File: config.mk
export PLATFORM = ihp-sg13g2
export DESIGN_NAME = alu_icc_pipe
export DESIGN_NICKNAME = d
export VERILOG_FILES = /design/src/rtl/alu_icc_pipe.sv
export SDC_FILE = /design/constraint.sdc
export NUM_CORES = 1
export LEC_CHECK = 0
export ABC_AREA = 1
export BUFFER_PORTS_ARGS = -buffer_cell sg13g2_buf_4
export CELL_PAD_IN_SITES_DETAIL_PLACEMENT = 1
export CELL_PAD_IN_SITES_GLOBAL_PLACEMENT = 2
export CORE_UTILIZATION = 32
export CTS_BUF_LIST = sg13g2_buf_16
export DETAILED_ROUTE_END_ITERATION = 7
export PLACE_DENSITY = 0.82
export RECOVER_POWER = 25
export SLEW_MARGIN = 20
export SYNTH_ARGS = -nofsm -noshare
export SYNTH_HDL_FRONTEND = slang
export SYNTH_SLANG_ARGS = --single-unit
File: constraint.sdc
create_clock -name clk -period 3.8 [get_ports clk]
set_clock_uncertainty 0.15 [all_clocks]
set_input_delay 0.95 -clock clk [delete_from_list [all_inputs] [get_ports clk]]
set_output_delay 0.95 -clock clk [all_outputs]
set_load 0.03 [all_outputs]
File: src/rtl/alu_icc_pipe.sv
// Registered SPARC-style integer ALU that owns the icc flags {N,Z,V,C}.
// Define ALU_MUL_EN to add UMUL/SMUL via an iterative shift-add unit and y_hi.
module alu_icc_pipe #(
    parameter int         WIDTH   = 32,
    parameter int         SHAMT_W = $clog2(WIDTH),
    parameter logic [3:0] ICC_RST = 4'b0000
) (
    input  logic             clk,
    input  logic             rst,
    input  logic             in_valid,
    output logic             in_ready,
    input  logic [5:0]       opcode,
    input  logic [WIDTH-1:0] a,
    input  logic [WIDTH-1:0] b,
    output logic             out_valid,
    input  logic             out_ready,
    output logic [WIDTH-1:0] result,
    output logic             out_err,
    output logic [3:0]       icc,
    input  logic             icc_we,
    input  logic [3:0]       icc_wdata
`ifdef ALU_MUL_EN
    ,
    output logic [WIDTH-1:0] y_hi
`endif
);

    localparam int M = WIDTH - 1;

    logic             r_valid;
    logic [WIDTH-1:0] r_result;
    logic             r_err;
    logic [3:0]       r_icc;

    logic             w_free;
    logic             w_acc;
    logic             w_cin;
    logic [WIDTH:0]   w_sum;
    logic [WIDTH:0]   w_dif;
    logic [WIDTH-1:0] w_sra;
    logic [SHAMT_W-1:0] w_shamt;
    logic [WIDTH-1:0] w_res;
    logic             w_err;
    logic             w_v;
    logic             w_c;
    logic             w_upd;
    logic             w_is_mul;
    logic             w_mul_done;

    // ADDX/SUBX chain through the registered carry
    assign w_cin   = opcode[3] & r_icc[0];
    assign w_sum   = {1'b0, a} + {1'b0, b} + {{WIDTH{1'b0}}, w_cin};
    assign w_dif   = {1'b0, a} - {1'b0, b} - {{WIDTH{1'b0}}, w_cin};
    assign w_shamt = b[SHAMT_W-1:0];
    assign w_sra   = $unsigned($signed(a) >>> w_shamt);
    assign w_free  = !r_valid || out_ready;
    assign w_acc   = in_valid && in_ready;

    always_comb begin
        w_res    = '0;
        w_err    = 1'b0;
        w_v      = 1'b0;
        w_c      = 1'b0;
        w_is_mul = 1'b0;
        if (!opcode[5]) begin
            unique case (opcode[3:0])
                4'b0000, 4'b1000: begin
                    w_res = w_sum[M:0];
                    w_c   = w_sum[WIDTH];
                    w_v   = (a[M] == b[M]) && (w_sum[M] != a[M]);
                end
                4'b0100, 4'b1100: begin
                    w_res = w_dif[M:0];
                    w_c   = w_dif[WIDTH];
                    w_v   = (a[M] != b[M]) && (w_dif[M] != a[M]);
                end
                4'b0001: w_res = a & b;
                4'b0101: w_res = a & ~b;
                4'b0010: w_res = a | b;
                4'b0110: w_res = a | ~b;
                4'b0011: w_res = a ^ b;
                4'b0111: w_res = ~(a ^ b);
`ifdef ALU_MUL_EN
                4'b1010, 4'b1011: w_is_mul = 1'b1;
`endif
                default: w_err = 1'b1;
            endcase
        end else begin
            unique case (opcode)
                6'b100101: w_res = a << w_shamt;
                6'b100110: w_res = a >> w_shamt;
                6'b100111: w_res = w_sra;
                default:   w_err = 1'b1;
            endcase
        end
    end

    assign w_upd = !opcode[5] && opcode[4] && !w_err && !w_is_mul;

`ifdef ALU_MUL_EN
    typedef enum logic [1:0] {S_IDLE, S_MUL, S_DONE} state_t;

    state_t               r_state;
    state_t               w_state_nxt;
    logic [SHAMT_W-1:0]   r_cnt;
    logic [2*WIDTH-1:0]   r_mcand;
    logic [WIDTH-1:0]     r_mplr;
    logic [2*WIDTH-1:0]   r_prod;
    logic                 r_neg;
    logic                 r_s;
    logic [WIDTH-1:0]     r_y_hi;
    logic                 w_smul;
    logic [WIDTH-1:0]     w_amag;
    logic [WIDTH-1:0]     w_bmag;
    logic [2*WIDTH-1:0]   w_prod;

    assign w_smul   = opcode[0];
    assign w_amag   = (w_smul && a[M]) ? -a : a;
    assign w_bmag   = (w_smul && b[M]) ? -b : b;
    assign w_prod   = r_neg ? -r_prod : r_prod;
    assign in_ready = w_free && (r_state == S_IDLE);
    assign w_mul_done = (r_state == S_DONE) && w_free;
    assign y_hi     = r_y_hi;

    always_comb begin
        w_state_nxt = r_state;
        unique case (r_state)
            S_IDLE:  if (w_acc && w_is_mul) w_state_nxt = S_MUL;
            S_MUL:   if (r_cnt == '0) w_state_nxt = S_DONE;
            S_DONE:  if (w_free) w_state_nxt = S_IDLE;
            default: w_state_nxt = S_IDLE;
        endcase
    end

    always_ff @(posedge clk or posedge rst) begin
        if (rst) r_state <= S_IDLE;
        else     r_state <= w_state_nxt;
    end

    // Unsigned shift-add on magnitudes; sign restored at the end for SMUL
    always_ff @(posedge clk or posedge rst) begin
        if (rst) begin
            r_cnt   <= '0;
            r_mcand <= '0;
            r_mplr  <= '0;
            r_prod  <= '0;
            r_neg   <= 1'b0;
            r_s     <= 1'b0;
            r_y_hi  <= '0;
        end else begin
            if (w_acc && w_is_mul) begin
                r_cnt   <= SHAMT_W'(WIDTH - 1);
                r_mcand <= {{WIDTH{1'b0}}, w_amag};
                r_mplr  <= w_bmag;
                r_prod  <= '0;
                r_neg   <= w_smul && (a[M] ^ b[M]);
                r_s     <= opcode[4];
            end else if (r_state == S_MUL) begin
                if (r_mplr[0]) r_prod <= r_prod + r_mcand;
                r_mcand <= r_mcand << 1;
                r_mplr  <= r_mplr >> 1;
                r_cnt   <= r_cnt - 1'b1;
            end
            if (w_mul_done) r_y_hi <= w_prod[2*WIDTH-1:WIDTH];
        end
    end
`else
    assign in_ready   = w_free;
    assign w_mul_done = 1'b0;
`endif

    always_ff @(posedge clk or posedge rst) begin
        if (rst) begin
            r_valid  <= 1'b0;
            r_result <= '0;
            r_err    <= 1'b0;
        end else if (w_acc && !w_is_mul) begin
            r_valid  <= 1'b1;
            r_result <= w_res;
            r_err    <= w_err;
`ifdef ALU_MUL_EN
        end else if (w_mul_done) begin
            r_valid  <= 1'b1;
            r_result <= w_prod[M:0];
            r_err    <= 1'b0;
`endif
        end else if (out_ready) begin
            r_valid  <= 1'b0;
        end
    end

    always_ff @(posedge clk or posedge rst) begin
        if (rst) begin
            r_icc <= ICC_RST;
        end else if (icc_we) begin
            r_icc <= icc_wdata;
        end else if (w_acc && w_upd) begin
            r_icc <= {w_res[M], w_res == '0, w_v, w_c};
`ifdef ALU_MUL_EN
        end else if (w_mul_done && r_s) begin
            r_icc <= {w_prod[M], w_prod[M:0] == '0, 2'b00};
`endif
        end
    end

    assign out_valid = r_valid;
    assign result    = r_result;
    assign out_err   = r_err;
    assign icc       = r_icc;

endmodule

# [Word level (Yosys, flattened, before mapping)]
# Cells that the tools add are included.
[op_classes] mul=0 n_lt_le_gt_ge=0 n_addsub=4 n_reduce_logical=18 n_bitwise=8 eq_ne=16 n_shift=3 div_mod_pow=0 n_mux=14
[ops] op="32-bit case mux with 8 select lines" count=1
[ops] op="32-bit case mux with 3 select lines" count=1
[ops] op="32-bit AND" count=2
[ops] op="32-bit NOT" count=2
[ops] op="32-bit bitwise OR" count=2
[ops] op="32-bit by 32-bit adder with 33-bit output" count=1
[ops] op="33-bit by 1-bit adder with 33-bit output" count=1
[ops] op="32-bit by 32-bit subtractor with 33-bit output" count=1
[ops] op="33-bit by 1-bit subtractor with 33-bit output" count=1
[ops] op="32-bit zero test" count=1
[ops] op="32-bit 2-to-1 mux" count=1
[ops] op="32-bit by 5-bit << shifter with 32-bit output" count=1
[ops] op="32-bit by 5-bit >> shifter with 32-bit output" count=1
[ops] op="32-bit by 5-bit >>> shifter with 32-bit output" count=1
[ops] op="32-bit bitwise XOR" count=1
[ops] op="6-bit == test (second input constant)" count=3
[ops] op="4-bit by 3-bit == test with 1-bit output (second input constant)" count=4
[ops] op="10-bit OR reduction" count=1
[ops] op="4-bit by 2-bit == test with 1-bit output (second input constant)" count=2
[ops] op="4-bit == test (second input constant)" count=2
[ops] op="4-bit 2-to-1 mux" count=2
[ops] op="1-bit 2-to-1 mux" count=7
[ops] op="1-bit logical AND" count=6
[ops] op="4-bit by 1-bit == test with 1-bit output (second input constant)" count=1
[ops] op="10 further kinds" count=17
[word_totals] reg_bits=38 mem_bits_rw=0 memories=0 inputBits=79 out_inout_bits=39 elab_cells=67 latchBits=0 mem_bits_ro=0

# [Longest topological paths before layout]
# Gate-level depths: netlist of run 1.
[depth] depth_word=9 ltp_mapped=43 depth_no_buf=42

# [Least setup slack after synthesis of run 1]
# No wires, ideal clock.
[synth_timing] kind="input port to flip-flop" from="input b[1]" to="register r_icc[2] (netlist: icc[2])" setup_ns=0.118 cell_stages=33 setup_slack_ns=0.125 path_buffers=6 required_time_ns=3.532 arrival_ns=3.407 cell_sequence="buf_4 buf_2 inv_1 buf_2 buf_2 buf_2 buf_4 o21ai_1 a21oi_1 o21ai_1 nand3_1 a21oi_1 nand2_1 nor3_1 nand2b_1 nor2_1 nand2b_1 nor2_1 nand2_1 nor2_1 nor2b_1 nand3_1 nor2_1 nand2_1 nor2_1 nand3_1 nor2_1 nand3_1 nor2_1 nand2_1 nor3_2 nand3_1 nand2_1"
[synth_via] elab_chain_cells=7 elab_cells_between_ends=20 cone_classes="4 x add/sub; 3 x shift; 5 x mux; 7 x bitwise; 1 x reduce/logical"
[synth_rtl] element="start, declared" line="14" source="input logic [WIDTH-1:0] b,"
[synth_rtl] element="32-bit by 32-bit subtractor with 33-bit output, or another cell as far along" line="53" source="assign w_dif = {1'b0, a} - {1'b0, b} - {{WIDTH{1'b0}}, w_cin};"
[synth_rtl] element="33-bit by 1-bit subtractor with 33-bit output, or another cell as far along" line="53"
[synth_rtl] element="32-bit case mux with 8 select lines" line="66" source="unique case (opcode[3:0])"
[synth_rtl] element="32-bit 2-to-1 mux (*)" line="65" source="if (!opcode[5]) begin"
[synth_rtl] element="32-bit zero test (*)" line="198" source="r_icc <= {w_res[M], w_res == '0, w_v, w_c};"
[synth_rtl] element="4-bit 2-to-1 mux (*)" line="197" source="end else if (w_acc && w_upd) begin"
[synth_rtl] element="4-bit 2-to-1 mux (*)" line="195" source="end else if (icc_we) begin"
[synth_rtl] element="end signal, assigned" line="196" source="r_icc <= icc_wdata;"
[synth_rtl] element="end signal, assigned" line="198"
[synth_rtl] element="end, declared" line="33" source="logic [3:0] r_icc;"
# Mark *: on every way between the ends. The rest lies on a longest branch, timed or not. The select of a mux whose other input is x is not followed.
# A chain may end at the register's enable or synchronous reset.

# [Final worst setup path of run 1]
[layout_timing] from="input b[0]" to="register r_icc[2] (netlist: icc[2])"
# The elaborated chain is that of the path after synthesis.

==> results.sh, run 1 <==
export IMPL_critical_path_required_ns=3.69
export IMPL_wl_metal4_mm=4.53
export IMPL_cts_sinks=38
export IMPL_timing_slew_headroom_pct=79.3
export IMPL_final_nets=2500
export IMPL_synth_area_top_cells="nand2_1, a21oi_1, dfrbpq_1"
export IMPL_cpMaxStageDelayCell="a22oi_1"
export IMPL_combPwrFrac_pct=52.7
export IMPL_post_drt_via_cell_ratio=5.97
export IMPL_core_um2=53800
export IMPL_antenna_cells=0
export IMPL_ant_nets=0
export IMPL_grt_pass1_wl_mm=101
export IMPL_grt_total_usage_pct=11.8
export IMPL_clk_pin_slew_ns=0.02
export IMPL_grt_ovfl_total=0
export IMPL_tap_cell_count=0
export IMPL_period_share_pct=110
export IMPL_synth_ff_type="dfrbpq_1"
export IMPL_cts_tree="done"
export IMPL_vias=14500
export IMPL_layout_drive_gt1_share_pct=14.3
export IMPL_worst_path_most_repeated_cell="nor2_2"
export IMPL_irDropWorstVdd_mv=1.49
export IMPL_worstSetupEndpointType="flop"
export IMPL_start_util_pct=32.5
export IMPL_metal2_length_mm=33.8
export IMPL_syn_to_final_growth_pct=35.3
export IMPL_p_sw_share_pct=38.0
export IMPL_drc=0
export IMPL_startpoint_type="primary input"
export IMPL_power_switching_uw=897
export IMPL_wl_per_cell_um=27.8
export IMPL_failed_checks="setup timing"
export IMPL_io_pins=118
export IMPL_cts_buffers=9
export IMPL_hpwl_mm=56.5
export IMPL_synth_top_area_share_pct=13.0
export IMPL_hold_violations=0
export IMPL_cp_slowest_stage_delay_ns=0.18
export IMPL_dieArea_um2=72300
export IMPL_cts_hold_buffers=0
export IMPL_insertion_delay_ns=0.16
export IMPL_drv_slew=0
export IMPL_syn_nets=1896
export IMPL_yosysWarnings=1
export IMPL_clockBufferDepth=2
export IMPL_routabilityCongestion=0.558
export IMPL_setup_viol=9
export IMPL_max_freq_ghz=0.239
export IMPL_synth_cells=1817
export IMPL_num_fill_cells=4533
export IMPL_min_path_type="reg2reg"
export IMPL_period_needed_ns=4.19
export IMPL_synth_seq_cells=38
export IMPL_dieHeight_um=269
export IMPL_hold_slack_ns=0.137
export IMPL_rsz0062_at_grt="yes"
export IMPL_routed_wirelength_mm=67.2
export IMPL_cap_violations=0
export IMPL_p_leak_nw=1710
export IMPL_synth_area_um2=17500
export IMPL_portBuffers=117
export IMPL_outcome="complete, but fails checks"
export IMPL_power_density_nw_per_um2=99.8
export IMPL_yosys_area_top_type="nand2_1"
export IMPL_firstDrtPassIters=5
export IMPL_rows=61
export IMPL_crit_type="in2reg"
export IMPL_synth_avg_cell_area_um2=9.63
export IMPL_wl_metal3_mm=28.8
export IMPL_tightestPinTransition_ns=0.520
export IMPL_internal_power_mw=1.46
export IMPL_grt_antenna_before_repair=0
export IMPL_layout_commonest_cell="buf_1"
export IMPL_mostFrequentLayoutCells="buf_1, nand2_1, a21oi_1"
export IMPL_timing_final_ws_setup_ns=-0.385
export IMPL_setup_tns_ns=-1.55
export IMPL_drtIter0Drc=820
export IMPL_synth_seq_area_share_pct=10.6
export IMPL_die_w_um=269
export IMPL_seqPwrFrac_pct=27.3
export IMPL_cts_htree_levels=3
export IMPL_grt_max_degree=9
export IMPL_root_buffer="buf_16"
export IMPL_grt_pass1_vias=14500
export IMPL_critPathArrivalTime_ns=4.07
export IMPL_drv_fanout=0
export IMPL_pwr_share_clk_pct=20.0
export IMPL_cp_max_fo=8
export IMPL_synth_distinct_cells=33
export IMPL_final_util_pct=44.0
worst paths after layout:
| check | startpoint | end | slack, ns | cells after the start |
|---|---|---|---|---|
| max | b[0] | icc[2] | -0.39 | 35 |
| min | result[0] | result[0] | 0.14 | 2 |
| max reg2reg | icc[0] | icc[2] | 0.32 | 32 |
| min reg2reg | result[0] | result[0] | 0.14 | 2 |
| max in group asynchronous | rst | result[27] | 1.87 | 4 |
| min in group asynchronous | rst | out_valid | 1.14 | 2 |
power by group through the flow:
stage | logic, mW | clock network [mW] | registers (mW)
5_1_grt | 1.36 | 0.491 | 0.651
4_1_cts | 1.22 | 0.476 | 0.648
6_report | 1.24 | 0.472 | 0.645
3_5_place_dp | 1.16 | 0 | 0.650
3_3_place_gp | 1.12 | 0 | 0.648
2_1_floorplan | 0.627 | 0 | 0.699
cell type report:
cell class                      count  area [µm²]  share of cell area [%]
Clock buffer                        9         408                    1.72
Clock inverter                      2        10.9                  0.0460
Inverter                          197        1090                    4.60
Multi-Input combinational cell   1426       13600                    57.5
Sequential cell                    38        1860                    7.86
Timing Repair Buffer              749        6690                    28.3
critical path: cells and delay by family:
family | cells | cell delay, ns
compound gates | 6 | 0.72
buf+inv | 6 | 0.46
mux | 1 | 0.16
simple gates | 22 | 1.77
flip-flops by register name (all words and copies together), names as in the netlist:
name / flops
out_err: 1
out_valid: 1
result: 32
icc: 4
per-stage QoR:
step	std cells	area, µm²	total power [mW]	setup slack [ns]
finish	2421	23700	2.36	-0.385
global route	2421	23700	2.50	-0.557
detailed placement	2318	22100	1.81	-0.619
floorplan	1817	17500	1.33	0.125
global placement	2317	22100	1.77	-0.410
CTS	2406	23300	2.34	-0.127
kinds of logic (layout without fill, tap and decap cells):
kind of cell              after synthesis  after routing  share of synthesized area (%)
and+or+nand+nor                       836            836                           39.3
AOI/OAI and AO/OA                     474            474                           25.8
buffers and inverters                 353            957                           13.9
xor gates and xnor gates               85             85                           7.05
DFF                                    38             38                           10.6
muxes                                  31             31                           3.22
routing by layer:
metal | global-route usage, % | part of all wire [%]
Metal2 | 29.0 | 50
Metal3 | 18.2 | 43
Metal4 | 1.15 | 6.7
Metal5 | 0 | 0.082
timing repair:
action | 4_1_cts | 5_1_grt
resized for setup | 59 | 69
setup buffers | 78 | 46
endpoints found under the hold margin | 0 | 0
pin swaps | 36 | 45
endpoints found under the setup margin | 9 | 18
Yosys cell counts, types with 38 or more instances:
| cell type | n |
|---|---|
| xnor2_1 | 54 |
| nand2_1 | 314 |
| a21oi_1 | 236 |
| nand3_1 | 152 |
| buf_1 | 102 |
| o21ai_1 | 173 |
| nand2_2 | 55 |
| inv_1 | 192 |
| dfrbpq_1 | 38 |
| nand2b_1 | 46 |
| nor2_1 | 169 |
| buf_2 | 40 |
(Power assumes the default switching activity.)
==> inputs of run 2 (changes only) <==
--- a/config.mk
+++ b/config.mk
@@ -5,14 +5,13 @@
 export SDC_FILE = /design/constraint.sdc
 export NUM_CORES = 1
 export LEC_CHECK = 0
-export ABC_AREA = 1
 export BUFFER_PORTS_ARGS = -buffer_cell sg13g2_buf_4
 export CELL_PAD_IN_SITES_DETAIL_PLACEMENT = 1
 export CELL_PAD_IN_SITES_GLOBAL_PLACEMENT = 2
-export CORE_UTILIZATION = 32
+export CORE_UTILIZATION = 35
 export CTS_BUF_LIST = sg13g2_buf_16
 export DETAILED_ROUTE_END_ITERATION = 7
-export PLACE_DENSITY = 0.82
+export PLACE_DENSITY = 0.81
 export RECOVER_POWER = 25
 export SLEW_MARGIN = 20
 export SYNTH_ARGS = -nofsm -noshare
==> results.sh, run 2 <==
export IMPL_irDropWorstVdd_mv=3.60
export IMPL_worstSetupEndpointType="flop"
export IMPL_antenna_cells=0
export IMPL_critical_path_required_ns=3.69
export IMPL_yosysWarnings=1
export IMPL_layout_commonest_cell="buf_1"
export IMPL_period_share_pct=98.3
export IMPL_synth_avg_cell_area_um2=11.7
export IMPL_pre_cts_ws_ns=-0.197
export IMPL_cp_slowest_stage_delay_ns=0.29
export IMPL_grt_max_degree=9
export IMPL_seqPwrFrac_pct=24.4
export IMPL_timing_final_ws_setup_ns=0.0660
export IMPL_yosys_cell_count_top_type="nand2_1"
export IMPL_hold_slack_ns=0.137
export IMPL_clockBufferDepth=2
export IMPL_hold_violations=0
export IMPL_insertion_delay_ns=0.16
export IMPL_pwr_share_clk_pct=18.2
export IMPL_cpMaxStageDelayCell="mux4_1"
export IMPL_syn_to_final_growth_pct=16.5
export IMPL_wl_per_cell_um=34.8
export IMPL_synth_ff_type="dfrbpq_1"
export IMPL_layout_drive_gt1_share_pct=11.4
export IMPL_rows=67
export IMPL_use_metal2_pct=29.6
export IMPL_cts_hold_buffers=0
export IMPL_finalPower_mw=2.63
export IMPL_cp_max_fo=8
export IMPL_synth_top_area_share_pct=9.30
export IMPL_final_util_pct=41.7
export IMPL_rsz0062_at_grt="yes"
export IMPL_start_util_pct=35.8
export IMPL_power_density_nw_per_um2=96.7
export IMPL_cts_sinks=38
export IMPL_min_path_type="reg2reg"
export IMPL_rr_worst_depth=18
export IMPL_io_pins=118
export IMPL_synth_area_top_cells="mux4_1, o21ai_1, dfrbpq_1"
export IMPL_p_leak_nw=2260
export IMPL_period_needed_ns=3.73
export IMPL_synth_distinct_cells=41
export IMPL_cts_buffers=9
export IMPL_drv_slew=0
export IMPL_startpoint_type="primary input"
export IMPL_yosys_area_top_type="mux4_1"
export IMPL_power_switching_mw=1.04
export IMPL_core_um2=65300
export IMPL_combPwrFrac_pct=57.4
export IMPL_dieArea_um2=86000
export IMPL_outcome="finished, final reports clean"
export IMPL_synth_seq_area_share_pct=7.97
export IMPL_metal4_usage_pct=0.691
export IMPL_drc=0
export IMPL_finalNonFillerCells=2418
export IMPL_tap_cell_count=0
export IMPL_dieHeight_um=293
export IMPL_dp_cells=2391
export IMPL_routabilityCongestion=0.639
export IMPL_final_nets=2497
export IMPL_synth_area_um2=23400
export IMPL_cts_htree_levels=3
export IMPL_p_sw_share_pct=39.4
export IMPL_crit_type="in2reg"
export IMPL_setup_viol=0
export IMPL_routed_wirelength_mm=84.2
export IMPL_largest_register_ffs=32
export IMPL_post_drt_via_cell_ratio=6.95
export IMPL_num_fill_cells=5147
export IMPL_grt_antenna_before_repair=0
export IMPL_firstDrtPassIters=5
export IMPL_hpwl_mm=72.1
export IMPL_grt_total_usage_pct=12.5
export IMPL_internal_power_mw=1.59
export IMPL_root_buffer="buf_16"
export IMPL_clk_pin_slew_ns=0.02
export IMPL_critPathArrivalTime_ns=3.63
export IMPL_mostFrequentLayoutCells="buf_1, nand2_1, o21ai_1"
export IMPL_max_freq_ghz=0.268
export IMPL_hold_path_depth=2
export IMPL_tightestPinTransition_ns=0.680
export IMPL_ys_top_cells_by_count="nand2_1, o21ai_1, a21oi_1"
export IMPL_drtIter0Drc=1312
export IMPL_vias=16800
export IMPL_ant_nets=0
export IMPL_worstPathCellList="buf_4 -> buf_8 -> buf_4 -> mux4_1 -> buf_2 -> mux2_1 -> a21oi_2 -> a22oi_1 -> nand2_1 -> nand4_1 -> buf_2 -> a221oi_1 -> and3_2 -> nand4_1 -> buf_2 -> nor4_2 -> nand4_1 -> nor4_2 -> a21o_1"
export IMPL_grtUsagemetal3_pct=20.5
export IMPL_syn_nets=2084
export IMPL_synth_seq_cells=38
export IMPL_grt_ovfl_total=0
export IMPL_drv_fanout=0
export IMPL_cap_violations=0
export IMPL_portBuffers=117
export IMPL_grt_pass1_wl_mm=124
export IMPL_synth_cells=2005
export IMPL_die_w_um=293
export IMPL_cts_tree="done"
export IMPL_busiest_layer="Metal2"
export IMPL_timing_slew_headroom_pct=72.9
export IMPL_grt_pass1_vias=16800
-- run 2: cell count changes in the layout (fill, tap and decap cells not counted), moves of 50 or more --
cell	change
nand2_1	-50
mux4_1	+57
nand2_2	-102
nand3_1	-79
inv_1	-130
buf_1	-117
-- run 2: critical path: cells and delay by family --
| family | cells | cell delay [ns] |
|---|---|---|
| and+or+nand+nor | 7 | 1.09 |
| buffers and inverters | 6 | 0.71 |
| muxes | 2 | 0.46 |
| AOI/OAI and AO/OA | 4 | 0.43 |
-- run 2: final timing paths --
kind | start | to | slack, ns
worst max-delay path | b[0] | icc[2] | 0.07
min in group asynchronous | rst | out_err | 1.08
worst min register to register | result[12] | result[12] | 0.14
worst min-delay path | result[12] | result[12] | 0.14
max in group asynchronous | rst | icc[0] | 1.64
worst max register to register | icc[0] | icc[2] | 0.72
-- run 2: area by class of cell --
class | instances | area (µm²) | area share [%]
Clock inverter | 2 | 10.9 | 0.0400
Inverter | 61 | 341 | 1.25
Timing Repair Buffer | 689 | 6340 | 23.3
Multi-Input combinational cell | 1619 | 18200 | 67.1
Sequential cell | 38 | 1860 | 6.84
Clock buffer | 9 | 408 | 1.50
-- run 2: logic make-up after synthesis --
kind of cell | count (synthesis) | synth area share [%]
xor gates and xnor gates | 136 | 8.45
and+or+nand+nor | 805 | 30.2
muxes | 135 | 15.4
buffers and inverters | 348 | 14.2
DFF | 38 | 7.97
AOI/OAI and AO/OA | 543 | 23.7
-- run 2: what timing repair did --
item,in CTS,in global routing
hold endpoints to repair,0,0
setup buffers,0,16
setup endpoints to repair,1,5
pin swaps,0,21
resized for setup,2,24
-- run 2: power by group through the flow --
stage	combinational (mW)	clock, mW	sequential, mW
CTS	1.48	0.479	0.643
global placement	1.43	0	0.643
floorplan	0.908	0	0.691
finish	1.51	0.479	0.641
detailed placement	1.47	0	0.644
global route	1.62	0.496	0.646
-- run 2: per-stage QoR --
stage	TNS [ns]	area [µm²]
after detailed placement	-0.197	26600
final	0	27200
after floorplan	0	23400
after CTS	0	27100
after global routing	-0.0206	27200
after global placement	-0.169	26600
-- run 2: routing by layer --
metal	part of all wire, %	wire [µm]	vias to the layer above
Metal5	0.19	160	-
Metal4	6.3	5290	27
Metal3	46	38600	730
Metal2	48	40100	8072
Metal1	-	-	7965
==> inputs of run 3 (changes only) <==
--- a/config.mk
+++ b/config.mk
@@ -13,6 +13,7 @@
 export DETAILED_ROUTE_END_ITERATION = 7
 export PLACE_DENSITY = 0.81
 export RECOVER_POWER = 25
+export SETUP_SLACK_MARGIN = 0.02
 export SLEW_MARGIN = 20
 export SYNTH_ARGS = -nofsm -noshare
 export SYNTH_HDL_FRONTEND = slang
==> constraint.sdc (replaced) <==
create_clock -name clk -period 3.8 [get_ports clk]
set_clock_uncertainty 0.15 [all_clocks]
set_input_delay 0.76 -clock clk [delete_from_list [all_inputs] [get_ports clk]]
set_output_delay 0.76 -clock clk [all_outputs]
set_load 0.03 [all_outputs]
==> results.sh, run 3 (synthesized netlist as in run 2, its figures left out) <==
export IMPL_hold_violations=0
export IMPL_timing_final_ws_setup_ns=0.172
export IMPL_cts_htree_levels=3
export IMPL_tightestPinTransition_ns=0.566
export IMPL_finalPower_mw=2.55
export IMPL_cpMaxStageDelayCell="a21o_1"
export IMPL_setup_viol=0
export IMPL_dieArea_um2=86000
export IMPL_max_freq_ghz=0.276
export IMPL_cp_endpoint="icc[2]"
export IMPL_vias=16000
export IMPL_p_sw_share_pct=39.4
export IMPL_final_util_pct=39.4
export IMPL_critical_path_required_ns=3.70
export IMPL_drv_slew=0
export IMPL_grt_total_usage_pct=12.1
export IMPL_layout_drive_gt1_share_pct=9.50
export IMPL_pwr_share_clk_pct=18.7
export IMPL_period_share_pct=95.5
export IMPL_power_switching_mw=1.00
export IMPL_internal_power_mw=1.54
export IMPL_worstReg2RegStart="icc[0]"
export IMPL_period_needed_ns=3.63
export IMPL_min_path_type="reg2reg"
export IMPL_irDropWorstVdd_mv=2.82
export IMPL_cap_violations=0
export IMPL_firstDrtPassIters=5
export IMPL_post_drt_via_cell_ratio=7.11
export IMPL_worstPathCellList="buf_4 -> buf_16 -> buf_8 -> buf_8 -> mux2_1 -> mux2_1 -> and2_1 -> o21ai_1 -> a21o_1 -> nand3_1 -> nor4_2 -> buf_2 -> o21ai_1 -> nor4_2 -> nand4_1 -> buf_2 -> nor4_2 -> nand4_1 -> nor4_2 -> a21o_1"
export IMPL_critPathArrivalTime_ns=3.52
export IMPL_tap_cell_count=0
export IMPL_clockBufferDepth=2
export IMPL_critical_path_startpoint="b[0]"
export IMPL_grt_ovfl_total=0
export IMPL_grt_pass1_vias=16200
export IMPL_startpoint_type="primary input"
export IMPL_crit_type="in2reg"
export IMPL_start_util_pct=35.8
export IMPL_hpwl_mm=69.6
export IMPL_pre_cts_ws_ns=-0.0337
export IMPL_timing_slew_headroom_pct=77.4
export IMPL_cts_buffers=9
export IMPL_combPwrFrac_pct=56.1
export IMPL_drtIter0Drc=1155
export IMPL_grt_max_degree=9
export IMPL_root_buffer="buf_16"
export IMPL_r2r_end="icc[2]"
export IMPL_mostFrequentLayoutCells="buf_1, nand2_1, o21ai_1"
export IMPL_cp_slowest_stage_delay_ns=0.22
export IMPL_rows=67
export IMPL_outcome="finished, final reports clean"
export IMPL_r2r_slack_ns=0.63
export IMPL_seqPwrFrac_pct=25.2
export IMPL_grt_antenna_before_repair=0
export IMPL_antenna_cells=0
export IMPL_final_nets=2331
export IMPL_wl_per_cell_um=36.2
export IMPL_drc=0
export IMPL_largest_register_ffs=32
export IMPL_die_w_um=293
export IMPL_syn_to_final_growth_pct=10.1
export IMPL_cts_hold_buffers=0
export IMPL_core_um2=65300
export IMPL_power_density_nw_per_um2=98.9
export IMPL_rsz0062_at_grt="no"
export IMPL_cp_max_fo=8
export IMPL_cts_sinks=38
export IMPL_layout_commonest_cell="buf_1"
export IMPL_clk_pin_slew_ns=0.02
export IMPL_routabilityCongestion=0.610
export IMPL_insertion_delay_ns=0.16
export IMPL_worstSetupEndpointType="flop"
export IMPL_hold_slack_ns=0.132
export IMPL_grt_pass1_wl_mm=121
export IMPL_routed_wirelength_mm=81.4
export IMPL_portBuffers=117
export IMPL_drv_fanout=0
export IMPL_ant_nets=0
export IMPL_p_leak_nw=2360
export IMPL_rr_worst_depth=18
export IMPL_dieHeight_um=293
export IMPL_worst_path_most_repeated_cell="nor4_2"
export IMPL_cts_tree="done"
export IMPL_io_pins=118
==> run 3: cell count changes in the layout (fill, tap and decap cells not counted), moves of 3 or more <==
cell,before,now
buf_4,124,114
buf_8,17,9
buf_2,81,46
a21oi_2,7,4
buf_1,465,351
a21oi_1,167,170
==> run 3: through the flow <==
| stage | std cells | instance area (µm²) | TNS (ns) |
|---|---|---|---|
| after global routing | 2252 | 25700 | 0 |
| final | 2252 | 25700 | 0 |
| after floorplan | 2005 | 23400 | 0 |
| after global placement | 2231 | 25300 | -0.0417 |
| after detailed placement | 2231 | 25300 | -0.0337 |
| after CTS | 2242 | 25700 | 0 |
==> run 3: worst min-delay path by stage <==
stage                  to  cells past startpoint  startpoint
4_1_cts        result[20]                      2  result[20]
3_5_place_dp   result[20]                      2  result[20]
6_report       result[20]                      2  result[20]
5_1_grt        result[20]                      2  result[20]
3_3_place_gp   result[28]                      2  result[28]
2_1_floorplan  result[17]                      2  result[17]
==> run 3: power by group through the flow <==
stage	Sequential (mW)	Combinational, mW	Clock [mW]
6_report	0.641	1.43	0.476
3_3_place_gp	0.644	1.37	0
4_1_cts	0.643	1.41	0.477
2_1_floorplan	0.691	0.908	0
5_1_grt	0.646	1.54	0.494
3_5_place_dp	0.644	1.40	0
==> run 3: critical path, delay by kind of cell <==
kind / cells / cell delay (ns)
mux: 2 / 0.39
simple gates: 8 / 1.08
compound gates: 4 / 0.64
buf+inv: 6 / 0.64
==> run 3: area by class of cell <==
cell class                 instances  area (µm²)
clock buffer                       9         408
clock inverter                     2        10.9
fill                            5070       39600
inverter                          61         341
multi-input combinational       1619       18200
sequential                        38        1860
timing repair buffer             523        4910
==> run 3: what timing repair did <==
| item | 4_1_cts | 5_1_grt |
|---|---|---|
| endpoints found under the setup margin | 0 | 3 |
| gates resized for setup | 0 | 9 |
| setup buffers | 0 | 10 |
==> run 3: layer usage <==
| metal | vias to the layer above | global-route usage (%) | routed length (µm) |
|---|---|---|---|
| Metal1 | 7636 | - | - |
| Metal2 | 7681 | 28.2 | 37500 |
| Metal3 | 672 | 19.8 | 37700 |
| Metal4 | 32 | 0.790 | 5510 |
| Metal5 | - | 0.290 | 715 |
